--- src/rtl/h_bdy_sched.sv ---
// Round-robin scheduler sharing one h_bdy_eng command port between N_REQ requesters,
// with a registered issue slot, in-flight credit limit, completion routing and flush/drain.
module h_bdy_sched #(
  parameter int N_REQ   = 4,
  parameter int DAT_W   = 32,
  parameter int MAX_OUT = 8,
  localparam int ID_W   = $clog2(N_REQ),
  localparam int CNT_W  = $clog2(MAX_OUT + 1)
) (
  input  logic                   clk,
  input  logic                   srst,
  input  logic [N_REQ-1:0]       req_vld_i,
  input  logic [N_REQ*DAT_W-1:0] req_dat_i,
  output logic [N_REQ-1:0]       req_rdy_o,
  output logic                   eng_vld_o,
  output logic [DAT_W-1:0]       eng_dat_o,
  output logic [ID_W-1:0]        eng_id_o,
  input  logic                   eng_rdy_i,
  input  logic                   cpl_vld_i,
  input  logic [ID_W-1:0]        cpl_id_i,
  output logic [N_REQ-1:0]       cpl_vld_o,
  input  logic                   flush_i,
  output logic                   flush_done_o,
  output logic                   busy_o,
  output logic [CNT_W-1:0]       outstanding_o,
  output logic                   err_o
);

  // S_HOLD waits for flush_i to drop after the done pulse, so a held flush pulses only once.
  typedef enum logic [2:0] {S_IDLE, S_RUN, S_DRAIN, S_DONE, S_HOLD} state_e;

  state_e             state_q, state_d;
  logic [ID_W-1:0]    ptr_q, ptr_d;
  logic               eng_vld_q, eng_vld_d;
  logic [DAT_W-1:0]   eng_dat_q, eng_dat_d;
  logic [ID_W-1:0]    eng_id_q, eng_id_d;
  logic [CNT_W-1:0]   cnt_q, cnt_d;
  logic [N_REQ-1:0]   cpl_q, cpl_d;
  logic               err_q, err_d;

  logic               slot_free, issue, grant_en, grant, found, cpl_ok, empty_next;
  logic [ID_W-1:0]    win, idx;

  always_comb begin
    state_d   = state_q;
    ptr_d     = ptr_q;
    eng_vld_d = eng_vld_q;
    eng_dat_d = eng_dat_q;
    eng_id_d  = eng_id_q;
    cnt_d     = cnt_q;
    cpl_d     = '0;
    err_d     = err_q;
    req_rdy_o = '0;
    found     = 1'b0;
    win       = '0;
    idx       = '0;

    slot_free = ~eng_vld_q | eng_rdy_i;
    issue     = eng_vld_q & eng_rdy_i;
    grant_en  = ~srst & (state_q == S_RUN) & ~flush_i & slot_free &
                (({1'b0, cnt_q} + (CNT_W+1)'(eng_vld_q)) < (CNT_W+1)'(MAX_OUT));

    for (int unsigned k = 1; k <= N_REQ; k++) begin
      idx = ID_W'((32'(ptr_q) + k) % N_REQ);
      if (!found && req_vld_i[idx]) begin
        found = 1'b1;
        win   = idx;
      end
    end
    grant = grant_en & found;

    if (grant) begin
      req_rdy_o[win] = 1'b1;
      eng_vld_d      = 1'b1;
      eng_dat_d      = req_dat_i[win*DAT_W +: DAT_W];
      eng_id_d       = win;
      ptr_d          = win;
    end else if (eng_rdy_i) begin
      eng_vld_d = 1'b0;
    end

    cpl_ok = cpl_vld_i & (32'(cpl_id_i) < 32'(N_REQ)) & (cnt_q != '0);
    if (cpl_vld_i && !cpl_ok) err_d = 1'b1;
    if (cpl_ok) cpl_d[cpl_id_i] = 1'b1;

    case ({issue, cpl_ok})
      2'b10:   cnt_d = cnt_q + CNT_W'(1);
      2'b01:   cnt_d = cnt_q - CNT_W'(1);
      default: cnt_d = cnt_q;
    endcase

    empty_next = ~eng_vld_d & (cnt_d == '0);

    case (state_q)
      S_IDLE:  state_d = S_RUN;
      S_RUN:   if (flush_i) state_d = empty_next ? S_DONE : S_DRAIN;
      S_DRAIN: if (empty_next) state_d = S_DONE;
      S_DONE:  state_d = flush_i ? S_HOLD : S_RUN;
      S_HOLD:  if (!flush_i) state_d = S_RUN;
      default: state_d = S_IDLE;
    endcase
  end

  always_ff @(posedge clk) begin
    if (srst) begin
      state_q   <= S_IDLE;
      ptr_q     <= ID_W'(N_REQ - 1);
      eng_vld_q <= 1'b0;
      eng_dat_q <= '0;
      eng_id_q  <= '0;
      cnt_q     <= '0;
      cpl_q     <= '0;
      err_q     <= 1'b0;
    end else begin
      state_q   <= state_d;
      ptr_q     <= ptr_d;
      eng_vld_q <= eng_vld_d;
      eng_dat_q <= eng_dat_d;
      eng_id_q  <= eng_id_d;
      cnt_q     <= cnt_d;
      cpl_q     <= cpl_d;
      err_q     <= err_d;
    end
  end

  assign eng_vld_o     = eng_vld_q;
  assign eng_dat_o     = eng_dat_q;
  assign eng_id_o      = eng_id_q;
  assign cpl_vld_o     = cpl_q;
  assign flush_done_o  = (state_q == S_DONE);
  assign busy_o        = eng_vld_q | (cnt_q != '0);
  assign outstanding_o = cnt_q;
  assign err_o         = err_q;

endmodule

--- config.mk ---
export PLATFORM = asap7
export DESIGN_NAME = h_bdy_sched
export DESIGN_NICKNAME = d
export VERILOG_FILES = /design/src/rtl/h_bdy_sched.sv
export SDC_FILE = /design/constraint.sdc
export NUM_CORES = 1
export LEC_CHECK = 0
export ABC_AREA = 1
export BUFFER_PORTS_ARGS = -buffer_cell BUFx3_ASAP7_75t_R
export CORE_MARGIN = 2.5
export CORE_UTILIZATION = 30
export CORNER = TC
export DETAILED_ROUTE_END_ITERATION = 12
export HOLD_SLACK_MARGIN = 10.0
export PLACE_DENSITY_LB_ADDON = 0.2
export SYNTH_ARGS = -nofsm -noshare
export SYNTH_HDL_FRONTEND = slang
export SYNTH_SLANG_ARGS = --single-unit
--- constraint.sdc ---
# times in ps, capacitances in fF
create_clock -name clk -period 473 [get_ports clk]
set_input_delay 94.6 -clock clk [delete_from_list [all_inputs] [get_ports clk]]
set_output_delay 94.6 -clock clk [all_outputs]
set_load 2 [all_outputs]
## Word-level counts from Yosys, hierarchy flattened

Index checks and enable logic that the tools add are counted.

- Register bits: 49
- Input port bits: 139
- Output and inout port bits: 50
- Word-level logic and storage cells: 94

- Add/sub/neg operators: 7
- Magnitude comparators: 9
- Equality and inequality tests: 9
- Shift-type cells: 1
- Multiplexer cells: 30
- Bitwise gates (word level): 15
- Reductions and logical operators: 15

Operator list:

| cell | count |
|---|---|
| 128-bit by 8-bit variable part select with 32-bit output | 1 |
| 2-bit by 3-bit < comparator with 1-bit output (second input constant) | 6 |
| 3-bit case mux with 5 select lines | 1 |
| 1-bit 2-to-1 mux | 13 |
| 3-bit 2-to-1 mux | 4 |
| 1-bit bitwise AND | 8 |
| 1-bit binary-select mux with 2-bit select | 4 |
| 2-bit 2-to-1 mux | 4 |
| 4-bit case mux with 2 select lines | 1 |
| 3-bit by 2-bit == test with 1-bit output (second input constant) | 2 |
| 1-bit logical AND | 6 |
| 2-bit inequality test (second input constant) | 3 |
| 4-bit by 1-bit adder with 5-bit output | 1 |
| 5-bit by 4-bit < comparator with 1-bit output (second input constant) | 1 |
| 1-bit inverter | 5 |
| 2-bit by 1-bit adder with 2-bit output (second input constant) | 2 |
| 2-bit adder (second input constant) | 2 |
| 4-bit by 1-bit adder with 4-bit output (second input constant) | 1 |
| 1-bit demux with 2-bit select | 2 |
| 2-bit by 1-bit greater-or-equal comparator with 1-bit output (second input constant) | 2 |
| 1-bit zero test | 4 |
| 4-bit zero test | 1 |
| 4-bit 2-to-1 mux | 1 |
| 4-bit nonzero test | 1 |
| other kinds (9) | 10 |

## Longest topological paths before layout

Gate-level depths: netlist of run 1.

- Depth in word-level cells: 20
- Gate-level depth with buffers: 17
- Depth with buffers taken out: 15

## Least setup slack after synthesis of run 1

OpenSTA, ideal clock, no wires.

- Path type: input to output
- Start: input port srst
- End: output port req_rdy_o[1]
- Arrival: 327.3 ps
- Required time: 378.4 ps
- Slack: 51.1 ps
- Stages: 9
- Buffers on the path: 2
- Cell sequence: BUFx2 -> INVx1 -> NAND2x1 -> NOR2x1 -> AND3x1 -> NAND2x1 -> INVx1 -> BUFx2 -> AND3x1

- Word-level cells in the longest chain between the ends: 7

RTL lines:

| element | RTL line | RTL |
|---|---|---|
| start: declaration | 11 | `input logic srst,` |
| 1-bit inverter | 60 | `grant_en = ~srst & (state_q == S_RUN) & ~flush_i & slot_free &` |
| 1-bit bitwise AND (4 in a row) | 60 |  |
| 1-bit bitwise AND | 70 | `grant = grant_en & found;` |
| 4-bit 2-to-1 mux | 72 | `if (grant) begin` |
| end: declaration | 14 | `output logic [N_REQ-1:0] req_rdy_o,` |

No other way between the ends.

## Worst setup path in the final report of run 1

- Start: register ptr_q[0]
- End: output port req_rdy_o[1]

- Word-level cells in the longest chain between the ends: 18
- Elaborated cells between the ends (all ways): 33
- Classes of those cells: 4 x add/sub; 2 x order compare; 19 x mux; 1 x bitwise; 7 x reduce/logical

RTL lines:

| element | RTL line | RTL |
|---|---|---|
| start: declaration | 33 | `logic [ID_W-1:0] ptr_q, ptr_d;` |
| start signal: assignment | 107 | `ptr_q <= ID_W'(N_REQ - 1);` |
| start signal: assignment | 116 | `ptr_q <= ptr_d;` |
| 2-bit by 1-bit adder with 2-bit output | 64 | `idx = ID_W'((32'(ptr_q) + k) % N_REQ);` |
| 1-bit binary-select mux with 2-bit select | 65 | `if (!found && req_vld_i[idx]) begin` |
| 1-bit 2-to-1 mux (not written as such) | 65 |  |
| 1-bit 2-to-1 mux | 65 |  |
| 1-bit zero test | 65 |  |
| 1-bit logical AND | 65 |  |
| 1-bit 2-to-1 mux | 65 |  |
| 1-bit zero test | 65 |  |
| [... 2 more ...] | n/a |  |
| 1-bit zero test | 65 |  |
| 1-bit logical AND | 65 |  |
| 2-bit 2-to-1 mux | 65 |  |
| 2-bit by 3-bit < comparator with 1-bit output (not written as such) / 2-bit by 1-bit greater-or-equal comparator with 1-bit output (equally long branches) | 73 | `req_rdy_o[win] = 1'b1;` |
| 1-bit logical AND (not written as such) | 73 |  |
| 1-bit 2-to-1 mux (not written as such) | 73 |  |
| 1-bit demux with 2-bit select | 73 |  |
| 4-bit 2-to-1 mux (*) | 72 |  |

Every way passes the cells marked *; elsewhere a longest branch is shown, timed or not. The select of a mux whose other input is x is not followed.

==> results by group, run 1 <==
Run status
  – Status: complete, no violations

Place
  – Dpl hpwl: roughly 1.7 mm
  – Inst Count DP: around 860
  – GPL Wtd Cong: 0.535
  – Port bufs: 188
  – Placed cell area: 83.3 µm²

Global routing
  – Gr usage total: 0.0604
  – Total gr overflow: 0
  – First-pass GRT wire length: 2.97 mm
  – Vias in the first global route: 5,417
  – Largest net degree at the start of global routing: 38

STA
  – Setup Skew: around 3.2 ps
  – # setup viols final: 0
  – Max Slew Vio Count: 0
  – RSZ-0062 raised after global routing: yes
  – Slew HR: 0.526
  – Period minus WS final: around 460 ps
  – Fin crit share: 0.974
  – FMAX: 2.17 GHz
  – Slew @ Worst Pin: 152 ps
  – Final Hold Vio Count: 0

Logic synthesis
  – Sequential cell area fraction in the yosys report: 0.217
  – Count leader, synth: NOR2x1
  – Gate Count Post-Synth: 586
  – Synthesized flop and latch total: 49
  – Synthesized cell area: 65.7 µm²
  – Post-synth top area cell: DFFHQNx1
  – Synth area leaders: DFFHQNx1 (22%), AOI21x1 (16%), NOR2x1 (15%), OAI21x1 (9.9%), NAND2x1 (7.5%)
  – Synth Flop Type: DFFHQNx1
  – Synth Warn #: 1
  – Commonest cells post-synth: NOR2x1 (115), AOI21x1 (88), INVx1 (81)
  – Syn_nets: 726
  – Top-area cell type share of the netlist area: 0.217
  – Syn avg cell area: ~0.11 µm²
  – Netlist cell types: 31
  – Async SR Flop Fraction: 0

Clocking
  – Clock Latency Late Sink: 60 ps
  – Root Driver: BUFx4
  – CTS buffer count: 5
  – Clock tree from TritonCTS: built
  – H-tree depth: 2
  – Clk sink count: roughly 50
  – CTS clock-pin slew for the worst setup and hold paths: 29 ps
  – Max Buffers Root-to-Sink: 2
  – Hold Buf Count CTS: 0

Flow run
  – Max cap viols: 0

Floorplanning
  – Core area: roughly 210 µm²
  – Die area: approximately 400 µm²
  – Die width: 19.8 µm
  – Ports: 189
  – Cell Rows: 54
  – Die height: 19.8 µm
  – Starting Density: 0.306

Critical path
  – CP peak stage delay: 66 ps
  – CP Class: reg2out
  – Startpoint Class: register
  – CP delay by family, top: buffers and inverters
  – CP Cell Sequence: BUFx6f -> NAND2x2 -> OAI21x1 -> NAND2x1 -> BUFx3 -> INVx1 -> AO21x1 -> OAI21x1 -> NOR2x2 -> BUFx6f -> AND3x1 -> BUFx3
  – Setup crit end kind: output pin
  – Slowest stage cell on the critical path: DFFHQNx2
  – Maximum fanout along the worst path: 5
  – Required time of the critical path: between 300 and 400 ps
  – Buf/Inv on CP: 5
  – Worst Path Arrival: 366 ps

Cells and area
  – Share of cells above drive strength 1: 0.358
  – Antenna diode count: 0
  – Fillers: 1,139
  – Fin cells: 882
  – Area delta synth->final: 31.2%
  – Fin area: 86.2 µm²
  – # nets final: roughly 910

Detailed routing
  – Drt pass-1 iters: 3
  – Final ANT Viol Nets: 0
  – Detailed-route via count: around 5,400
  – DR vias/cell: 6.10
  – WL final: 1.99 mm
  – WL/cell: 2.26 µm
  – Iter 0 DRT Violations: 44
  – DRC Markers: 0

Power
  – Sw Pwr: roughly 370 µW
  – Max rail drop VDD: approximately 2.6 mV
  – PwrDens: 9030 nW/µm²
  – Logic pwr share: 0.640
  – Sw frac: 0.469
  – Sequential power share: 0.230
  – Internal Power: about 410 µW
  – Leakage: 0.0792 µW
  – Clk pwr share: 0.130

Worst hold path
  – Hold WC Path Type: in2reg
[cell usage in the layout, fill, tap and decap left out, types with 8 or more instances in the layout]
cell type,n
BUFx3,210
NOR2x1,115
AOI21x1,88
INVx1,80
OAI21x1,56
NAND2x1,52
DFFHQNx1,48
NOR3x1,23
AND2x2,21
NAND2x2,10
AO21x1,10
AND3x1,10
AOI211x1,8
OA21x2,8
[final timing paths]
path	start	slack, ps	depth (start not counted)	to
worst max-delay path	ptr_q[0]	12	12	req_rdy_o[1]
worst min-delay path	cpl_id_i[0]	46	2	cpl_vld_o[3]
worst max register to register	ptr_q[0]	72	16	eng_dat_o[19]
worst min register to register	eng_dat_o[21]	65	2	eng_dat_o[21]
[power by group through the flow]
stage | Combinational [µW] | Clock (µW) | Sequential, µW
5_1_grt | 530 | 107 | 180
2_1_floorplan | 399 | 0 | 182
3_5_place_dp | 490 | 0 | 186
4_1_cts | 495 | 104 | 179
6_report | 499 | 101 | 179
3_3_place_gp | 486 | 0 | 186
[layer usage]
| metal | global-route usage | vias to the layer above | wire, µm | share of wire |
|---|---|---|---|---|
| M2 | 0.118 | 2752 | 718 | 0.36 |
| M6 | 0 | 0 | 0 | 0 |
| M4 | 0.0376 | 117 | 234 | 0.12 |
| M7 | 0 | - | 0 | 0 |
| M5 | 0.0358 | 0 | 197 | 0.099 |
| M3 | 0.108 | 275 | 840 | 0.42 |
| M1 | - | 2236 | - | - |
[registers in the layout, summed over array words and instances, names as in the netlist]
| signal | cells |
|---|---|
| cpl_vld_o | 4 |
| eng_dat_o | 32 |
| eng_id_o | 2 |
| eng_vld_o | 1 |
| err_o | 1 |
| outstanding_o | 4 |
| ptr_q | 2 |
| state_q | 3 |
[logic make-up (layout without fill, tap and decap cells)]
family | count (synthesis) | in the layout | synth area share
simple gates | 241 | 241 | 0.356
fa+ha+maj | 1 | 1 | 0.00311
flops | 49 | 49 | 0.217
compound gates | 173 | 173 | 0.308
buf+inv | 120 | 308 | 0.110
xor+xnor | 2 | 2 | 0.00488
[metrics by stage]
step	utilization	hold WS (ps)	setup TNS [ps]	setup slack [ps]	total power [µW]
after floorplan	-	64.5	0	51.1	580
after global placement	0.388	66.0	0	43.0	673
after detailed placement	0.388	66.2	0	37.6	676
after CTS	0.395	42.6	0	2.73	779
after global routing	0.401	41.7	-4.11	-2.46	817
final	0.401	46.5	0	12.4	779
[layout make-up]
class | instances | area (µm²) | area share
clock buffer | 8 | 1.36 | 0.0157
multi-input combinational | 417 | 44.4 | 0.515
sequential | 49 | 14.3 | 0.166
timing repair buffer | 216 | 19.2 | 0.222
inverter | 84 | 3.83 | 0.0445
tap | 108 | 3.15 | 0.0365
[timing repair]
action / 4_1_cts / 5_1_grt
endpoints found under the setup margin: 4 / 4
setup buffers: 2 / 10
pin swaps: 1 / 12
gates cloned: 0 / 1
resized for setup: 1 / 7
[worst register-to-register path: stages (launching register included)]
cell and delay (ps):
DFFHQNx2 66, BUFx6f 27, INVx6 13, NAND2x2 11, NAND2x2 17, NOR2x2 20
INVx2 13, NOR2x1 15, NAND2x2 20, OAI21x1 18, NOR2x2 21, BUFx6f 22
BUFx3 43, OAI21x1 39, NOR2x1 16, NAND2x1 12, AOI21x1 15
No activity file was read; power rests on OpenSTA's default activity.
==> run 2, diff against run 1 <==
--- a/config.mk
+++ b/config.mk
@@ -8,11 +8,12 @@
 export ABC_AREA = 1
 export BUFFER_PORTS_ARGS = -buffer_cell BUFx3_ASAP7_75t_R
 export CORE_MARGIN = 2.5
-export CORE_UTILIZATION = 30
+export CORE_UTILIZATION = 52
 export CORNER = TC
 export DETAILED_ROUTE_END_ITERATION = 12
 export HOLD_SLACK_MARGIN = 10.0
 export PLACE_DENSITY_LB_ADDON = 0.2
+export RECOVER_POWER = 100
 export SYNTH_ARGS = -nofsm -noshare
 export SYNTH_HDL_FRONTEND = slang
 export SYNTH_SLANG_ARGS = --single-unit
==> run 2 against run 1 <==
  * The run now ends with setup timing unresolved
  * Sequential cell count unchanged
  * Final cell count decreased by 2.6%
  * Clock power is 25% lower
  * Wire length shrank 5.5%
  * Sequential share of layout area grew 0.25 points
  * Via count is 3.2% higher
  * Count of clock-buffer cells in the layout fell by 2
  * Largest cell class unchanged
  * Fmax is 2.9% lower
  * Hold slack got worse by 0.90 ps
==> results by group, run 2 (synthesized netlist as in run 1, its figures left out) <==
Floorplanning
  – Ports: 189 (unchanged)
  – Starting Density: 0.544 (+0.239)
  – Die width: 16.2 µm (-18%)
  – Die height: 16.2 µm (-18%)
  – Cell Rows: 40 (-26%)
  – Die area: 264 µm² (-33%)
  – Core area: 121 µm² (-44%)

Cells and area
  – # nets final: 918 (+0.55%)
  – Antenna diode count: 0 (unchanged)
  – Commonest non-fill, non-tap cells in the layout: BUFx3 (167), NOR2x1 (113), AOI21x1 (88)
  – Fin cells: 859 (-2.6%)
  – Commonest non-fill, non-tap cell in the layout: BUFx3
  – Max reg flops: 32 (unchanged)
  – Area delta synth->final: 29.3%
  – Fin area: 85.0 µm² (-1.5%)
  – Share of cells above drive strength 1: 0.366 (+0.00797)
  – Final core utilization: 0.704 (+0.303)

STA
  – Slew @ Worst Pin: 165 ps (+13.5 ps)
  – Slew HR: 0.483 (-0.0423)
  – Hold_ws: 45.6 ps (-0.898 ps)
  – Setup Skew: 5.55 ps (+2.30 ps)
  – Max Slew Vio Count: 0 (unchanged)
  – Final WS setup: -1.47 ps (-13.9 ps)
  – Fin crit share: 1.00 (+0.0294)
  – RSZ-0062 raised after global routing: yes
  – FMAX: 2.11 GHz (-2.9%)
  – Period minus WS final: 474 ps (+13.9 ps)
  – Final Hold Vio Count: 0 (unchanged)
  – # setup viols final: 1 (+1)

Critical path
  – Critical path depth: 11 (-1)
  – CP Class: reg2out
  – Buf/Inv on CP: 5 (unchanged)
  – Startpoint Class: register
  – CP Cell Sequence: BUFx6f -> BUFx6f -> XNOR2x2 -> INVx2 -> NAND2x2 -> AO21x1 -> OAI21x1 -> NOR2x2 -> BUFx3 -> AND3x1 -> BUFx3
  – Required time of the critical path: 378 ps (about the same)
  – Setup crit end kind: output pin
  – CP peak stage delay: 70 ps (+4 ps)
  – Slowest stage cell on the critical path: DFFHQNx2
  – R2R Setup Slk: 21 ps (-51 ps)
  – Maximum fanout along the worst path: 5 (unchanged)
  – CP delay by family, top: buffers and inverters
  – Worst Path Arrival: 380 ps (+14 ps)
  – Register-to-Register Path Depth: 16 (unchanged)

Global routing
  – Largest net degree at the start of global routing: 42 (+11%)
  – First-pass GRT wire length: 2.87 mm (-3.2%)
  – GRT Max-Usage Layer: M2
  – Gr usage total: 0.0856 (+0.0252)
  – M3 Use GR: 0.153 (+0.0459)
  – Total gr overflow: 0 (unchanged)
  – M2 Usage GRT: 0.160 (+0.0418)
  – M4 usage: 0.0588 (+0.0212)
  – Vias in the first global route: 5,486 (+1.3%)

Clocking
  – H-tree depth: 2 (unchanged)
  – Clk sink count: 49 (unchanged)
  – Clock Latency Late Sink: 62 ps (+2 ps)
  – Clock tree from TritonCTS: built
  – CTS clock-pin slew for the worst setup and hold paths: 33 ps (+3 ps)
  – CTS buffer count: 5 (unchanged)
  – Max Buffers Root-to-Sink: 2 (unchanged)
  – Root Driver: BUFx4

Run status
  – Status: complete, but fails checks
  – Failing checks: setup timing

Place
  – Port bufs: 188 (unchanged)
  – GPL Wtd Cong: 0.576 (+7.6%)
  – Dpl hpwl: 1.54 mm (-7.9%)
  – Inst Count DP: 830 (-3.6%)
  – Placed cell area: 82.2 µm² (-1.4%)

Power
  – Leakage: 0.0768 µW (-3.1%)
  – Max rail drop VDD: 7.73 mV (+200%)
  – Tot Pwr: 755 µW (-3.1%)
  – PwrDens: 8890 nW/µm² (-1.6%)

Detailed routing
  – Final ANT Viol Nets: 0 (unchanged)
  – Iter 0 DRT Violations: 76 (+73%)
  – WL/cell: 2.19 µm (-3.0%)
  – DRC Markers: 0 (unchanged)
  – DR vias/cell: 6.46 (+6.0%)
  – WL final: 1.88 mm (-5.5%)
  – Drt pass-1 iters: 4 (+1)
  – Detailed-route via count: 5,552 (+3.2%)

Flow run
  – Max cap viols: 0 (unchanged)

Worst hold path
  – Worst Hold Depth: 2 (unchanged)
  – Hold WC Path Type: in2reg
## run 2: cell count changes in the layout (fill, tap and decap cells not counted)
cell and change:
BUFx2 +46, BUFx3 -43, BUFx6f +2, INVx5 +2
NOR2x1 -2, NOR2x2 +2, BUFx10 -1, BUFx24 -1
INVx1 -1, INVx2 +1, INVx4 +1, INVx6 -1
## run 2: worst paths after layout
check               from            end
max             ptr_q[0]   req_rdy_o[1]
min          cpl_id_i[0]   cpl_vld_o[1]
max reg2reg     ptr_q[0]  eng_dat_o[27]
min reg2reg        err_o          err_o
## run 2: routing by layer
metal  vias up  wire length (µm)
M4         111               269
M2        2854               621
M3         339               807
M5           2               182
M1        2246                 -
M6           0                 0
M7           -                 0
## run 2: stage by stage
step	worst slack [ps]	setup TNS (ps)
4_1_cts	0.900	0
5_1_grt	-16.8	-61.7
2_1_floorplan	51.1	0
3_5_place_dp	22.2	0
6_report	-1.47	-1.47
3_3_place_gp	30.0	0
## run 2: area by class of cell
class / count / area [µm²]
Fill cell: 735 / 35.8
Multi-Input combinational cell: 417 / 44.5
Clock inverter: 2 / 0.204
Sequential cell: 49 / 14.3
Clock buffer: 6 / 0.714
Tap cell: 80 / 2.33
Inverter: 84 / 3.82
Timing Repair Buffer: 221 / 19.1
## run 2: where the power goes
part	total, µW	switching, µW	internal [µW]
Clock	75.8	44.9	30.9
Sequential	179	19.3	160
Combinational	500	305	195
## run 2: repair_timing
| action | 4_1_cts | 5_1_grt |
|---|---|---|
| hold endpoints to repair | 0 | 0 |
| hold buffers | 0 | 0 |
| pin swaps | 10 | 9 |
| gates resized for setup | 8 | 6 |
| setup endpoints to repair | 4 | 4 |
| setup buffers | 14 | 7 |
==> run 3, diff against run 2 <==
--- a/config.mk
+++ b/config.mk
@@ -8,10 +8,9 @@
 export ABC_AREA = 1
 export BUFFER_PORTS_ARGS = -buffer_cell BUFx3_ASAP7_75t_R
 export CORE_MARGIN = 2.5
-export CORE_UTILIZATION = 52
+export CORE_UTILIZATION = 30
 export CORNER = TC
 export DETAILED_ROUTE_END_ITERATION = 12
-export HOLD_SLACK_MARGIN = 10.0
 export PLACE_DENSITY_LB_ADDON = 0.2
 export RECOVER_POWER = 100
 export SYNTH_ARGS = -nofsm -noshare
==> run 3 against run 2 <==
  * The flow now finishes without violations
  * Hold slack gained 0.55 ps
  * Clock skew down 2.2 ps
  * First-iteration DRC count is 51% lower
  * Via count down 3.5%
  * Clock power up 33%
  * Final cell count up 2.7%
  * Wire length up 5.7%
  * Sequential cell count unchanged
  * Final area rose by 1.5%
  * Combinational power is essentially flat
  * Critical path type unchanged
  * Critical endpoint unchanged
==> results by group, run 3 (synthesized netlist as in run 1, its figures left out) <==
STA
  – Period minus WS final: 461 ps (-13.8 ps)
  – Accumulated negative setup slack: 0 ps (+1.47 ps)
  – Slew @ Worst Pin: 150 ps (-15.8 ps)
  – FMAX: 2.17 GHz (+3.0%)
  – Setup Skew: 3.31 ps (-2.24 ps)
  – Final Hold Vio Count: 0 (unchanged)
  – Slew HR: 0.533 (+0.0493)
  – Max Slew Vio Count: 0 (unchanged)
  – Fin crit share: 0.974 (-0.0291)
  – # setup viols final: 0 (-1)
  – RSZ-0062 raised after global routing: yes

Power
  – Sequential power share: 0.230 (-0.007)
  – Sw Pwr: 365 µW (-1.1%)
  – Clk pwr share: 0.130 (+0.030)
  – Internal Power: 413 µW (+7.2%)
  – Sw frac: 0.469 (-0.0201)
  – PwrDens: 9030 nW/µm² (+1.6%)
  – Max rail drop VDD: 2.60 mV (-66%)
  – Logic pwr share: 0.640 (-0.022)
  – Leakage: 0.0791 µW (+3.1%)

Clocking
  – CTS buffer count: 5 (unchanged)
  – CTS clock-pin slew for the worst setup and hold paths: 29 ps (-3 ps)
  – Hold Buf Count CTS: 0 (unchanged)
  – Root Driver: BUFx4
  – Max Buffers Root-to-Sink: 2 (unchanged)
  – Clock Latency Late Sink: 61 ps (-2 ps)
  – H-tree depth: 2 (unchanged)
  – Clk sink count: 49 (unchanged)
  – Clock tree from TritonCTS: built

Detailed routing
  – Final ANT Viol Nets: 0 (unchanged)
  – DR vias/cell: 6.07 (-6.0%)
  – DRC Markers: 0 (unchanged)
  – Drt pass-1 iters: 3 (-1)
  – Iter 0 DRT Violations: 37 (-51%)
  – WL/cell: 2.25 µm (+2.9%)
  – WL final: 1.99 mm (+5.7%)
  – Detailed-route via count: 5,357 (-3.5%)

Critical path
  – Required time of the critical path: 378 ps (about the same)
  – Worst Path Arrival: 366 ps (-14 ps)
  – Maximum fanout along the worst path: 5 (unchanged)
  – Register-to-Register Path Depth: 16 (unchanged)
  – CP Class: reg2out
  – Setup crit end kind: output pin
  – Startpoint Class: register

Floorplanning
  – Core area: 215 µm² (+78%)
  – Die width: 19.8 µm (+22%)
  – Starting Density: 0.306 (-0.239)
  – Die area: 392 µm² (+49%)
  – Cell Rows: 54 (+35%)
  – Die height: 19.8 µm (+22%)
  – Ports: 189 (unchanged)

Global routing
  – Vias in the first global route: 5,417 (-1.3%)
  – Largest net degree at the start of global routing: 38 (-9.5%)
  – GRT Max-Usage Layer: M2
  – First-pass GRT wire length: 2.97 mm (+3.3%)
  – M3 Use GR: 0.108 (-0.0459)
  – M2 Usage GRT: 0.118 (-0.0418)
  – M4 usage: 0.0376 (-0.0212)
  – Gr usage total: 0.0604 (-0.0252)
  – Total gr overflow: 0 (unchanged)

Worst hold path
  – Hold WC Path Type: in2reg
  – Worst Hold Depth: 2 (unchanged)

Cells and area
  – Fin cells: 882 (+2.7%)
  – Antenna diode count: 0 (unchanged)
  – Share of cells above drive strength 1: 0.358 (-0.00797)
  – Max reg flops: 32 (unchanged)
  – Commonest non-fill, non-tap cells in the layout: BUFx3 (209), NOR2x1 (115), AOI21x1 (88)
  – Area delta synth->final: 31.2%
  – Commonest non-fill, non-tap cell in the layout: BUFx3
  – # nets final: 913 (-0.54%)

Place
  – Port bufs: 188 (unchanged)
  – GPL Wtd Cong: 0.535 (-7.1%)
  – Inst Count DP: 861 (+3.7%)
  – Dpl hpwl: 1.68 mm (+8.6%)

Flow run
  – Max cap viols: 0 (unchanged)

Run status
  – Status: complete, no violations
-- run 3: cell types whose count changed in the layout (fill, tap and decap cells not counted), sizes merged --
cell,before,now
BUF,227,224
INV,86,84
-- run 3: power by group through the flow --
stage / clock, µW / sequential, µW / combinational [µW]
global route: 107 / 180 / 530
floorplan: 0 / 182 / 399
global placement: 0 / 186 / 486
finish: 101 / 179 / 499
detailed placement: 0 / 186 / 490
CTS: 104 / 179 / 495
-- run 3: final cells by class --
class / count / area [µm²]
Clock buffer: 8 / 1.36
Fill cell: 1139 / 129
Inverter: 84 / 3.83
Multi-Input combinational cell: 417 / 44.4
Sequential cell: 49 / 14.3
Tap cell: 108 / 3.15
Timing Repair Buffer: 216 / 19.2
-- run 3: final timing paths --
check	start	to	slack, ps
min reg2reg	eng_dat_o[21]	eng_dat_o[21]	65
max reg2reg	ptr_q[0]	eng_dat_o[19]	72
max	ptr_q[0]	req_rdy_o[1]	12
min	cpl_id_i[0]	cpl_vld_o[3]	46
-- run 3: stage by stage --
stage | worst slack (ps) | util | total power (µW) | hold WS, ps | cell area (µm²)
floorplan | 51.1 | - | 580 | 64.5 | 65.7
CTS | 2.73 | 0.395 | 779 | 42.6 | 85.0
global route | -2.46 | 0.401 | 817 | 41.7 | 86.2
detailed placement | 37.6 | 0.388 | 676 | 66.2 | 83.3
finish | 12.3 | 0.401 | 779 | 46.1 | 86.2
global placement | 43.0 | 0.388 | 673 | 66.0 | 83.3
-- run 3: worst max-delay path, cell delays in order (launching register included) --
cell and delay (ps):
DFFHQNx2 66, BUFx6f 27, INVx6 12, NAND2x2 11
NAND2x2 17, NOR2x2 19, INVx2 13, NOR2x1 15
NAND2x2 20, OAI21x1 18, NOR2x2 20, BUFx6f 22
AND3x1 23, BUFx3 20
-- run 3: repair_timing --
item                                    CTS  global route
endpoints found under the setup margin    4             4
resized for setup                         1             7
pin swaps                                 1            12
setup buffers                             2            10
gates cloned                              0             1
-- run 3: layer usage --
metal / part of all wire / wire (µm)
M3: 0.42 / 838
M7: 0 / 0
M5: 0.099 / 197
M6: 0 / 0
M4: 0.12 / 234
M2: 0.36 / 716
